File: config.mk
export PLATFORM = ihp-sg13g2
export DESIGN_NAME = result_writer
export DESIGN_NICKNAME = d
export VERILOG_FILES = /design/src/rtl/result_writer.sv
export SDC_FILE = /design/constraint.sdc
export NUM_CORES = 1
export LEC_CHECK = 0
export ABC_AREA = 1
export BUFFER_PORTS_ARGS = -buffer_cell sg13g2_buf_2
export CORE_MARGIN = 20
export CORE_UTILIZATION = 56
export DETAILED_ROUTE_END_ITERATION = 8
export GPL_ROUTABILITY_DRIVEN = 0
export GPL_TIMING_DRIVEN = 1
export PLACE_DENSITY = 0.81
export SETUP_SLACK_MARGIN = 0.1
export SYNTH_ARGS = -nofsm -noshare
export SYNTH_HDL_FRONTEND = slang
export SYNTH_SLANG_ARGS = --single-unit
File: constraint.sdc
create_clock -name clk -period 2.9 [get_ports clk]
set_input_delay 0.58 -clock clk [delete_from_list [all_inputs] [get_ports clk]]
set_output_delay 0.58 -clock clk [all_outputs]
set_load 0.02 [all_outputs]
File: src/rtl/result_writer.sv
// Write-back engine: snapshots a ROWS x COLS result block, streams it row-major.
// Optional RESULT_WRITER_RELU_EN clamps negative words to zero at snapshot time.
module result_writer #(
    parameter int DW        = 16,
    parameter int ROWS      = 5,
    parameter int COLS      = 5,
    parameter int AW        = 6,
    parameter int BASE_ADDR = 0
) (
    input  logic          clk,
    input  logic          rst,
    input  logic          start,
    input  logic [DW-1:0] DATA_IN [0:ROWS-1][0:COLS-1],
    output logic          wr_en,
    output logic [AW-1:0] wr_addr,
    output logic [DW-1:0] wr_data,
    input  logic          wr_ready,
    output logic          busy,
    output logic          done
);

    localparam int RW = (ROWS > 1) ? $clog2(ROWS) : 1;
    localparam int CW = (COLS > 1) ? $clog2(COLS) : 1;

    typedef enum logic [1:0] {
        IDLE,
        WRITE,
        DONE
    } state_t;

    state_t        state, state_n;
    logic [RW-1:0] r, r_n;
    logic [CW-1:0] c, c_n;
    logic [DW-1:0] snap [0:ROWS-1][0:COLS-1];
    logic          load;
    logic          wr_en_n, busy_n, done_n;
    logic [AW-1:0] wr_addr_n;
    logic [DW-1:0] wr_data_n;
    logic          last;

    function automatic logic [DW-1:0] clamp(input logic [DW-1:0] w);
`ifdef RESULT_WRITER_RELU_EN
        return w[DW-1] ? '0 : w;
`else
        return w;
`endif
    endfunction

    assign last = (r == RW'(ROWS - 1)) && (c == CW'(COLS - 1));

    always_comb begin
        state_n   = state;
        r_n       = r;
        c_n       = c;
        load      = 1'b0;
        wr_en_n   = wr_en;
        wr_addr_n = wr_addr;
        wr_data_n = wr_data;
        done_n    = 1'b0;
        unique case (state)
            IDLE: begin
                if (start) begin
                    load      = 1'b1;
                    state_n   = WRITE;
                    r_n       = '0;
                    c_n       = '0;
                    wr_en_n   = 1'b1;
                    wr_addr_n = AW'(BASE_ADDR);
                    wr_data_n = clamp(DATA_IN[0][0]);
                end
            end
            WRITE: begin
                if (wr_ready) begin
                    if (last) begin
                        state_n = DONE;
                        wr_en_n = 1'b0;
                        done_n  = 1'b1;
                    end else begin
                        // next element becomes visible the cycle after acceptance
                        if (c == CW'(COLS - 1)) begin
                            c_n = '0;
                            r_n = r + 1'b1;
                        end else begin
                            c_n = c + 1'b1;
                        end
                        wr_addr_n = wr_addr + 1'b1;
                        wr_data_n = snap[r_n][c_n];
                    end
                end
            end
            DONE: begin
                state_n = IDLE;
            end
            default: begin
                state_n = IDLE;
                wr_en_n = 1'b0;
            end
        endcase
        busy_n = (state_n != IDLE);
    end

    always_ff @(posedge clk) begin
        if (rst) begin
            state   <= IDLE;
            r       <= '0;
            c       <= '0;
            wr_en   <= 1'b0;
            wr_addr <= '0;
            wr_data <= '0;
            busy    <= 1'b0;
            done    <= 1'b0;
            for (int i = 0; i < ROWS; i++)
                for (int j = 0; j < COLS; j++)
                    snap[i][j] <= '0;
        end else begin
            state   <= state_n;
            r       <= r_n;
            c       <= c_n;
            wr_en   <= wr_en_n;
            wr_addr <= wr_addr_n;
            wr_data <= wr_data_n;
            busy    <= busy_n;
            done    <= done_n;
            if (load) begin
                for (int i = 0; i < ROWS; i++)
                    for (int j = 0; j < COLS; j++)
                        snap[i][j] <= clamp(DATA_IN[i][j]);
            end
        end
    end

endmodule

### Word-level counts from Yosys, hierarchy flattened

Memory sizes are Yosys's and may differ from the RTL's.
Index checks and enable logic that the tools add are counted.

| cells by class | value |
|---|---|
| $lt $le $gt $ge | 1 |
| reductions and logical operators | 7 |
| eq/ne operators | 8 |
| multiplexer cells | 67 |
| bitwise gates (word level) | 29 |
| add/subtract/negate cells | 3 |

Operator list:

| operator | number |
|---|---|
| two-way mux 16 bit | 30 |
| binary-select mux 16 bit (select 3 bit) | 1 |
| two-way mux 3 bit | 13 |
| case mux 16 bit (2 select lines) | 1 |
| OR 1 bit | 25 |
| two-way mux 6 bit | 3 |
| case mux 3 bit (2 select lines) | 2 |
| case mux 6 bit (2 select lines) | 1 |
| two-way mux 1 bit | 11 |
| != test 2 bit (second input constant) | 4 |
| AND reduction 4 bit | 2 |
| adder 3 x 1 -> 3 bit (second input constant) | 2 |
| adder 6 x 1 -> 6 bit (second input constant) | 1 |
| equality test 3 bit (second input constant) | 2 |
| two-way mux 2 bit | 3 |
| >= comparator 4 bit (second input constant) | 1 |
| inverter 3 -> 4 bit | 1 |
| case mux 2 bit (2 select lines) | 1 |
| nonzero test 2 bit | 2 |
| inverter 1 bit | 3 |
| case mux 1 bit (3 select lines) | 1 |
| OR reduction 3 bit | 1 |
| equality test 2 x 1 -> 1 bit (second input constant) | 1 |
| equality test 2 bit (second input constant) | 1 |
| other kinds (2) | 2 |

| storage, ports and cells | value |
|---|---|
| output and inout bits | 25 |
| bits in writable memories | 400 |
| bits of input ports | 404 |
| memories kept | 1 |
| flip-flop bits (word level) | 33 |
| logic and storage cells | 124 |

Memory list:

| name | words | bits a word | rd ports | clocked after memory_dff | write ports | line | RTL |
|---|---|---|---|---|---|---|---|
| snap | 5 | 80 | 1 | 0 | 5 | 34 | `logic [DW-1:0] snap [0:ROWS-1][0:COLS-1];` |

### Longest topological paths before layout

Gate-level depths: netlist of run 1.

| logic depth | value |
|---|---|
| depth after elaboration | 12 |
| gate-level depth with buffers | 19 |
| depth with buffers taken out | 15 |

### Least setup slack after synthesis of run 1

Ideal clock, no wire load.

| path | value |
|---|---|
| path kind | in2reg |
| start | input start |
| end | register wr_data[4] |
| path slack | 1399 ps |
| arrival | 1372 ps |
| library setup time | 129 ps |
| buffers on the path | 3 |
| required time | 2771 ps |
| cell stages on the path | 12 |
| path through | nand3_1 > buf_1 > inv_1 > a21oi_1 > nor2_1 > buf_4 > inv_4 > nor2_1 > buf_4 > a21o_1 > nand2_1 > a21oi_1 |

| between the ends | value |
|---|---|
| longest elaborated chain between the ends | 2 |

Ends and longest elaborated chain:

| element | line | RTL |
|---|---|---|
| start: declaration | 12 | `input logic start,` |
| != test 2 bit (no source line) | -- |  |
| AND reduction 4 bit (no source line) | -- |  |
| end signal: assignment | 121 | `wr_data <= wr_data_n;` |
| end: declaration | 16 | `output logic [DW-1:0] wr_data,` |

Every way passes these cells.
A chain may end at the register's enable or synchronous reset.

### Worst setup path in the final report of run 1

| path | value |
|---|---|
| start | register c[2] |
| end | register wr_data[4] |

| between the ends | value |
|---|---|
| longest elaborated chain between the ends | 12 |

Ends and longest elaborated chain:

| element | line | RTL |
|---|---|---|
| start: declaration | 33 | `logic [CW-1:0] c, c_n;` |
| start signal: assignment | 118 | `c <= c_n;` |
| equality test 3 bit or adder 3 x 1 -> 3 bit (tied branches) | 49, 80, 84 |  |
| two-way mux 3 bit | 80 | `if (c == CW'(COLS - 1)) begin` |
| two-way mux 3 bit | 74 | `if (last) begin` |
| two-way mux 3 bit | 73 | `if (wr_ready) begin` |
| two-way mux 3 bit | 60 | `unique case (state)` |
| memory read (5 x 80 bit) or inverter 3 -> 4 bit (tied branches) | -- |  |
| binary-select mux 16 bit (select 3 bit) | 87 | `wr_data_n = snap[r_n][c_n];` |
| two-way mux 16 bit (not written as such) (2 in series) | 87 |  |
| two-way mux 16 bit | 74 |  |
| two-way mux 16 bit | 73 |  |
| case mux 16 bit (2 select lines) | 60 |  |

Parallel ways exist; a longest one is shown, timed or not. The select of a mux whose other input is x is not followed.

==> summary.md, run 1 <==
| Metric | Value |
|---|---|
| Max-Cap Viols | 0 |
| Crit path depth | 12 |
| Die ar. | 96,000 sq um |
| ANT cells | 0 |
| Final core occ | 71.2% |
| Post-CTS setup buffer count | 0 |
| Vias in the first global route | 21.0k |
| Ports | 429 |
| Initial Utilization | 57.2% |
| Cell Chain, Critical Path | nand3_1 -> xnor2_1 -> inv_4 -> nor2_1 -> buf_1 -> buf_1 -> nand2_1 -> nand3_1 -> a21oi_1 -> nand2_1 -> nand2_1 -> a21oi_1 |
| Worst path top cell family by delay | simple AND/OR/NAND/NOR gates |
| Largest net degree at the start of global routing | 9 |
| First-pass GRT wire length | 149,000 microns |
| Die Wd | 310 microns |
| Critical path launch point type | register |
| Slew Limit Headroom | 74.1% |
| Initial antenna violation count | 0 |
| Final wirelength | 100,000 microns |
| Kind of critical path | reg2reg |
| WP buf/inv | 3 |
| Drt initial violations | 1,296 |
| DRT antenna net count | 0 |
| Final WS setup | 0.663 ns |
| Most frequent cells in the layout | nand2_1, o21ai_1, buf_2 |
| H-tree Lvls | 3 |
| Die Y | 310 microns |
| GR Util All Layers | 13.4% |
| Class of the worst hold path | reg2reg |
| Placement Setup Slack | 0.676 ns |
| Final critical-path share of the clock period | 77.1% |
| Detailed Routing Iterations Pass 1 | 5 |
| Reg clk slew, reported paths | 0.03 ns |
| Yosys Warn Count | 4 |
| DRC | 0 |
| Cell count after synthesis | 2,895 |
| Post-DR vias/cell | 5.31 |
| Final #Nets | 4,306 |
| Post-synthesis sequential area ratio | 52.0% |
| Unrepaired setup endpoints after global routing | no |
| Crit-path slowest cell | xnor2_1 |
| Layout area overhead | 24.4% |
| Final Critical Period | 2.24 ns |
| Post-DP HPWL | 82,800 microns |
| PortBufs | 428 |
| Clock Path Buffers | 3 |
| Cell count of the worst reg-to-reg path | 12 |
| Number of library cell types mapped by synthesis | 27 |
| CTS buffer count | 64 |
| Core footprint | 71,300 sq um |
| Final TNS setup | 0 ns |
| Worst path required time | 3.12 ns |
| CTS tree | built |
| CTS hold repair buffers | 0 |
| Most common cell after layout, fill and taps aside | nand2_1 |
| Total gr overflow | 0 |
| Cts repair resizes | 0 |
| Final setup violation count | 0 |
| Clock Sinks | 433 |
| Max incr delay on CP | 0.48 ns |
| Num rows | 70 |
| Max Slew Vio Count | 0 |
| Tap cell count | 0 |
| Crit path arrival time | 2.46 ns |
| Max-fanout violation count | 0 |
| Tot Pwr | 0.0147 W |
| Placed insts | 3,836 |
| Root Buffer | buf_8 |
| CP Max Fanout | 8 |
| Layout fillers | 3,487 |
| Pleak | 1560 nW |
| Later-pin clock latency in the skew report | 0.36 ns |
| Final Hold Vio Count | 0 |
| PD cells | 289 nW/um^2 |
| Outcome | completed |
| Peak supply drop | 0.0112 V |
| Vias | 20.7k |
| Cell Area, Synth | 40,800 sq um |
| Hold Path Cell Cnt | 1 |
| Flop2flop setup slack | 0.66 ns |
| Max frequency | 0.447 GHz |
| Drt wl/cell | 25.7 microns |
| Fin cells | 3,903 |
| Layout cell share with drive strength beyond 1 | 15.9% |
| Yosys reg bits | 433 |
| Syn Area/Cell | 14.1 sq um |
| Worst clock skew | 0.0147 ns |
| Worst Setup End Kind | register |
| Critical Path Most Common Cell | nand2_1 |
| Slew @ Worst Pin | 0.648 ns |
area by class of cell:
cell class / instances / area (sq um) / area share [%]
Clock buffer: 66 / 2800 / 5.51
Clock inverter: 1 / 5.44 / 0.0107
Inverter: 436 / 2390 / 4.71
Multi-Input combinational cell: 1824 / 15100 / 29.8
Sequential cell: 433 / 21200 / 41.8
Tie cell: 433 / 3140 / 6.19
Timing Repair Buffer: 710 / 6070 / 12.0
through the flow:
step	hold slack [ns]	area [sq um]
finish	0.275	50700
CTS	0.276	50700
global placement	0.266	47900
detailed placement	0.263	47900
global route	0.300	50700
floorplan	0.251	43900
cells in the mapped netlist:
cell | number | area (sq um)
o21ai_1 | 508 | 4610
a221oi_1 | 1 | 14.5
tiehi | 1 | 7.26
nand4_1 | 1 | 10.9
buf_8 | 22 | 519
a21o_1 | 1 | 12.7
nor2b_1 | 21 | 191
nand2_1 | 828 | 6010
buf_1 | 115 | 835
nor2_1 | 104 | 755
inv_4 | 2 | 21.8
inv_2 | 2 | 14.5
nand2_2 | 76 | 827
nor4_1 | 1 | 10.9
a21oi_2 | 11 | 160
nor2_2 | 3 | 32.7
buf_2 | 42 | 381
buf_4 | 22 | 319
nor2b_2 | 10 | 127
a21oi_1 | 118 | 1070
nand3_1 | 126 | 1140
nor3_1 | 5 | 45.4
a22oi_1 | 6 | 65.1
inv_1 | 432 | 2350
xnor2_1 | 2 | 29.0
and2_1 | 2 | 18.1
dfrbpq_1 | 433 | 21200
kinds of logic after synthesis:
| kind of cell | Yosys count | share of synthesized area [%] |
|---|---|---|
| other cells | 1 | 0.0178 |
| compound gates | 645 | 14.5 |
| xor+xnor | 2 | 0.0712 |
| flops | 433 | 52.0 |
| simple gates | 1177 | 22.5 |
| buf+inv | 637 | 10.9 |
layer usage:
| metal | vias to the layer above | wire length, microns | GRT usage, % |
|---|---|---|---|
| Metal5 | - | 60 | 0 |
| Metal4 | 10 | 4770 | 0.449 |
| Metal3 | 606 | 45100 | 21.5 |
| Metal2 | 9168 | 50500 | 32.6 |
| Metal1 | 10900 | - | - |
worst reg2reg max path, stage delays in order, from the launching register on:
cell and delay, ns:
dfrbpq_1 0.29, nand3_1 0.21, xnor2_1 0.48, inv_4 0.14, nor2_1 0.16, buf_1 0.20, buf_1 0.17, nand2_1 0.11
nand3_1 0.07, a21oi_1 0.09, nand2_1 0.06, nand2_1 0.05, a21oi_1 0.07
registers in the layout, indices dropped and copies added (netlist names):
signal,count
wr_en,1
wr_addr,6
wr_data,16
snap,400
state,2
r,3
busy,1
done,1
c,3
path summary, 6_finish.rpt:
kind / from / end
max: c[2] / wr_data[4]
min: state[0] / wr_en
max reg2reg: c[2] / wr_data[4]
min reg2reg: state[0] / wr_en
power by group:
part | internal, W | switching, W
registers | 0.00855 | 0.000102
logic | 0.000437 | 0.000788
clock network | 0.00306 | 0.00174
No activity file was read; power rests on OpenSTA's default activity.
==> run 2: changes to the inputs <==
ABC_AREA = 0   (was 1)
CORE_UTILIZATION = 51   (was 56)
PLACE_DENSITY = 0.79   (was 0.81)
clock period = 1.95 ns   (was 2.9 ns; I/O delays follow)
==> summary.md, run 2 <==
| Metric | Value |
|---|---|
| Clock Sinks | 433 |
| CTS buffer count | 64 |
| Max-fanout violation count | 0 |
| Worst path required time | 2.09 ns |
| Layout cell share with drive strength beyond 1 | 17.4% |
| Most frequent cells in the layout | buf_2, a22oi_1, tiehi, dfrbpq_1, inv_1 |
| Total gr overflow | 0 |
| Tap cell count | 0 |
| Ports | 429 |
| Die Wd | 318 microns |
| First-pass GRT wire length | 162,000 microns |
| Largest area contributor in the netlist | dfrbpq_1 |
| Reg area | 21,200 sq um |
| DRT antenna net count | 0 |
| Detailed Routing Iterations Pass 1 | 5 |
| Largest net degree at the start of global routing | 9 |
| Share of the synthesized area in the top cell type | 53.9% |
| Final Hold Vio Count | 0 |
| Post-synthesis sequential area ratio | 53.9% |
| Final #Nets | 3,757 |
| Most used DFF post-synth | dfrbpq_1 |
| Tot Pwr | 0.0220 W |
| Number of library cell types mapped by synthesis | 39 |
| Worst Setup End Kind | register |
| Placed Instance Area | 46,600 sq um |
| Class of the worst hold path | in2reg |
| Post-route cell area | 49,700 sq um |
| GRT Metal4 Usage | 1.19% |
| Core footprint | 75,500 sq um |
| Placed insts | 3,280 |
| Clock Path Buffers | 3 |
| Cell count after synthesis | 2,319 |
| Grt peak-use layer | Metal2 |
| Most numerous cell in the Yosys netlist | a22oi_1 |
| PortBufs | 428 |
| Final critical-path share of the clock period | 93.7% |
| Area of the multi-input gates | 13,600 sq um |
| Reg clk slew, reported paths | 0.03 ns |
| Drt wl/cell | 33.8 microns |
| Syn Area/Cell | 17.0 sq um |
| Root Buffer | buf_16 |
| Num rows | 72 |
| Slew @ Worst Pin | 0.366 ns |
| Die Y | 318 microns |
| Initial Utilization | 52.1% |
| Yosys reg bits | 433 |
| Slew Limit Headroom | 85.4% |
| Post-DR vias/cell | 6.27 |
| Outcome | completed |
| Initial antenna violation count | 0 |
| Metal2 Resource Use GR | 34.8% |
| PD cells | 443 nW/um^2 |
| Later-pin clock latency in the skew report | 0.29 ns |
| Crit path arrival time | 1.96 ns |
| Peak supply drop | 0.0146 V |
| Worst clock skew | 0.0137 ns |
| Max reg flops | 400 |
| Yosys Warn Count | 4 |
| ANT cells | 0 |
| Unrepaired setup endpoints after global routing | yes |
| CTS hold repair buffers | 0 |
| DRC | 0 |
| Drt initial violations | 1,877 |
| H-tree Lvls | 3 |
| Top post-synthesis cells by count | a22oi_1, dfrbpq_1, inv_1 |
| Kind of critical path | reg2reg |
| Final wirelength | 113,000 microns |
| Max Slew Vio Count | 0 |
| Biggest register | snap |
| Max-Cap Viols | 0 |
| Largest registers | snap (400), wr_data (16), wr_addr (6) |
| Final setup violation count | 0 |
| Die ar. | 101,000 sq um |
| Cell Area, Synth | 39,400 sq um |
| Critical path launch point type | register |
| CP Max Fanout | 8 |
| CTS tree | built |
| Final Critical Period | 1.83 ns |
| Final TNS setup | 0 ns |
| Layout area overhead | 26.2% |
| Most common cell after layout, fill and taps aside | buf_2 |
| GR Util Metal3 | 21.9% |
| Hold slack | 0.281 ns |
| Pleak | 1920 nW |
| GR Util All Layers | 14.1% |
| Top post-synthesis cells by area | dfrbpq_1, a22oi_1, inv_1 |
| Vias in the first global route | 20.2k |
| Post-DP HPWL | 94,800 microns |
| Fin cells | 3,354 |
| Max frequency | 0.547 GHz |
| Layout fillers | 3,668 |
| Vias | 21.0k |
==> run 2: path summary, 6_finish.rpt <==
check / start / endpoint / slack, ns / cells past startpoint
max: c[1] / wr_data[8] / 0.12 / 9
min: DATA_IN[328] / snap[0][8] / 0.28 / 3
max reg2reg: c[1] / wr_data[8] / 0.12 / 9
min reg2reg: snap[3][29] / snap[3][29] / 0.31 / 2
==> run 2: stage by stage <==
stage	util (%)	setup slack [ns]
final	65.8	0.123
after global placement	61.7	0.189
after floorplan	-	0.477
after global routing	65.8	0.0888
after detailed placement	61.7	-0.0487
after CTS	65.7	0.104
==> run 2: where the power goes <==
part / internal [W] / switching (W)
Clock: 0.00492 / 0.00263
Sequential: 0.0127 / 0.000274
Combinational: 0.000629 / 0.000904
Total: 0.0182 / 0.00381
==> run 2: final cells by class <==
type                    count  share of cell area (%)
tie cells                 433                    6.32
inverters                 413                    4.53
multi-input cells        1257                    27.4
flip-flops and latches    433                    42.7
repair buffers            751                    13.0
clock buffers              66                    6.02
clock inverters             1                  0.0110
==> run 2: critical path, stage by stage (launching register included) <==
cell	delay (ns)
dfrbpq_1	0.21
buf_2	0.13
nor2b_2	0.13
and4_1	0.22
a21o_1	0.20
buf_2	0.18
a21oi_1	0.11
nor3_2	0.23
a21oi_1	0.13
a221oi_1	0.15
==> run 2: per-layer routing <==
metal / share of wire [%] / routed length [microns]
Metal3: 43 / 49000
Metal5: 0.13 / 149
Metal4: 8.7 / 9830
Metal2: 48 / 54300
==> run 2: cell families (layout without fill, tap and decap cells) <==
family,after synthesis,in the layout,share of synthesized area [%]
DFF,433,433,53.9
xor gates and xnor gates,3,3,0.111
buffers and inverters,628,1231,11.6
and+or+nand+nor,452,452,10.2
AOI/OAI and AO/OA,754,754,20.1
muxes,48,48,4.14
other,1,433,0.0184
==> run 2: timing repair <==
action                     CTS  global route
pin swaps                    1            12
setup endpoints to repair   16            16
resized for setup            6            28
setup buffers                0             7
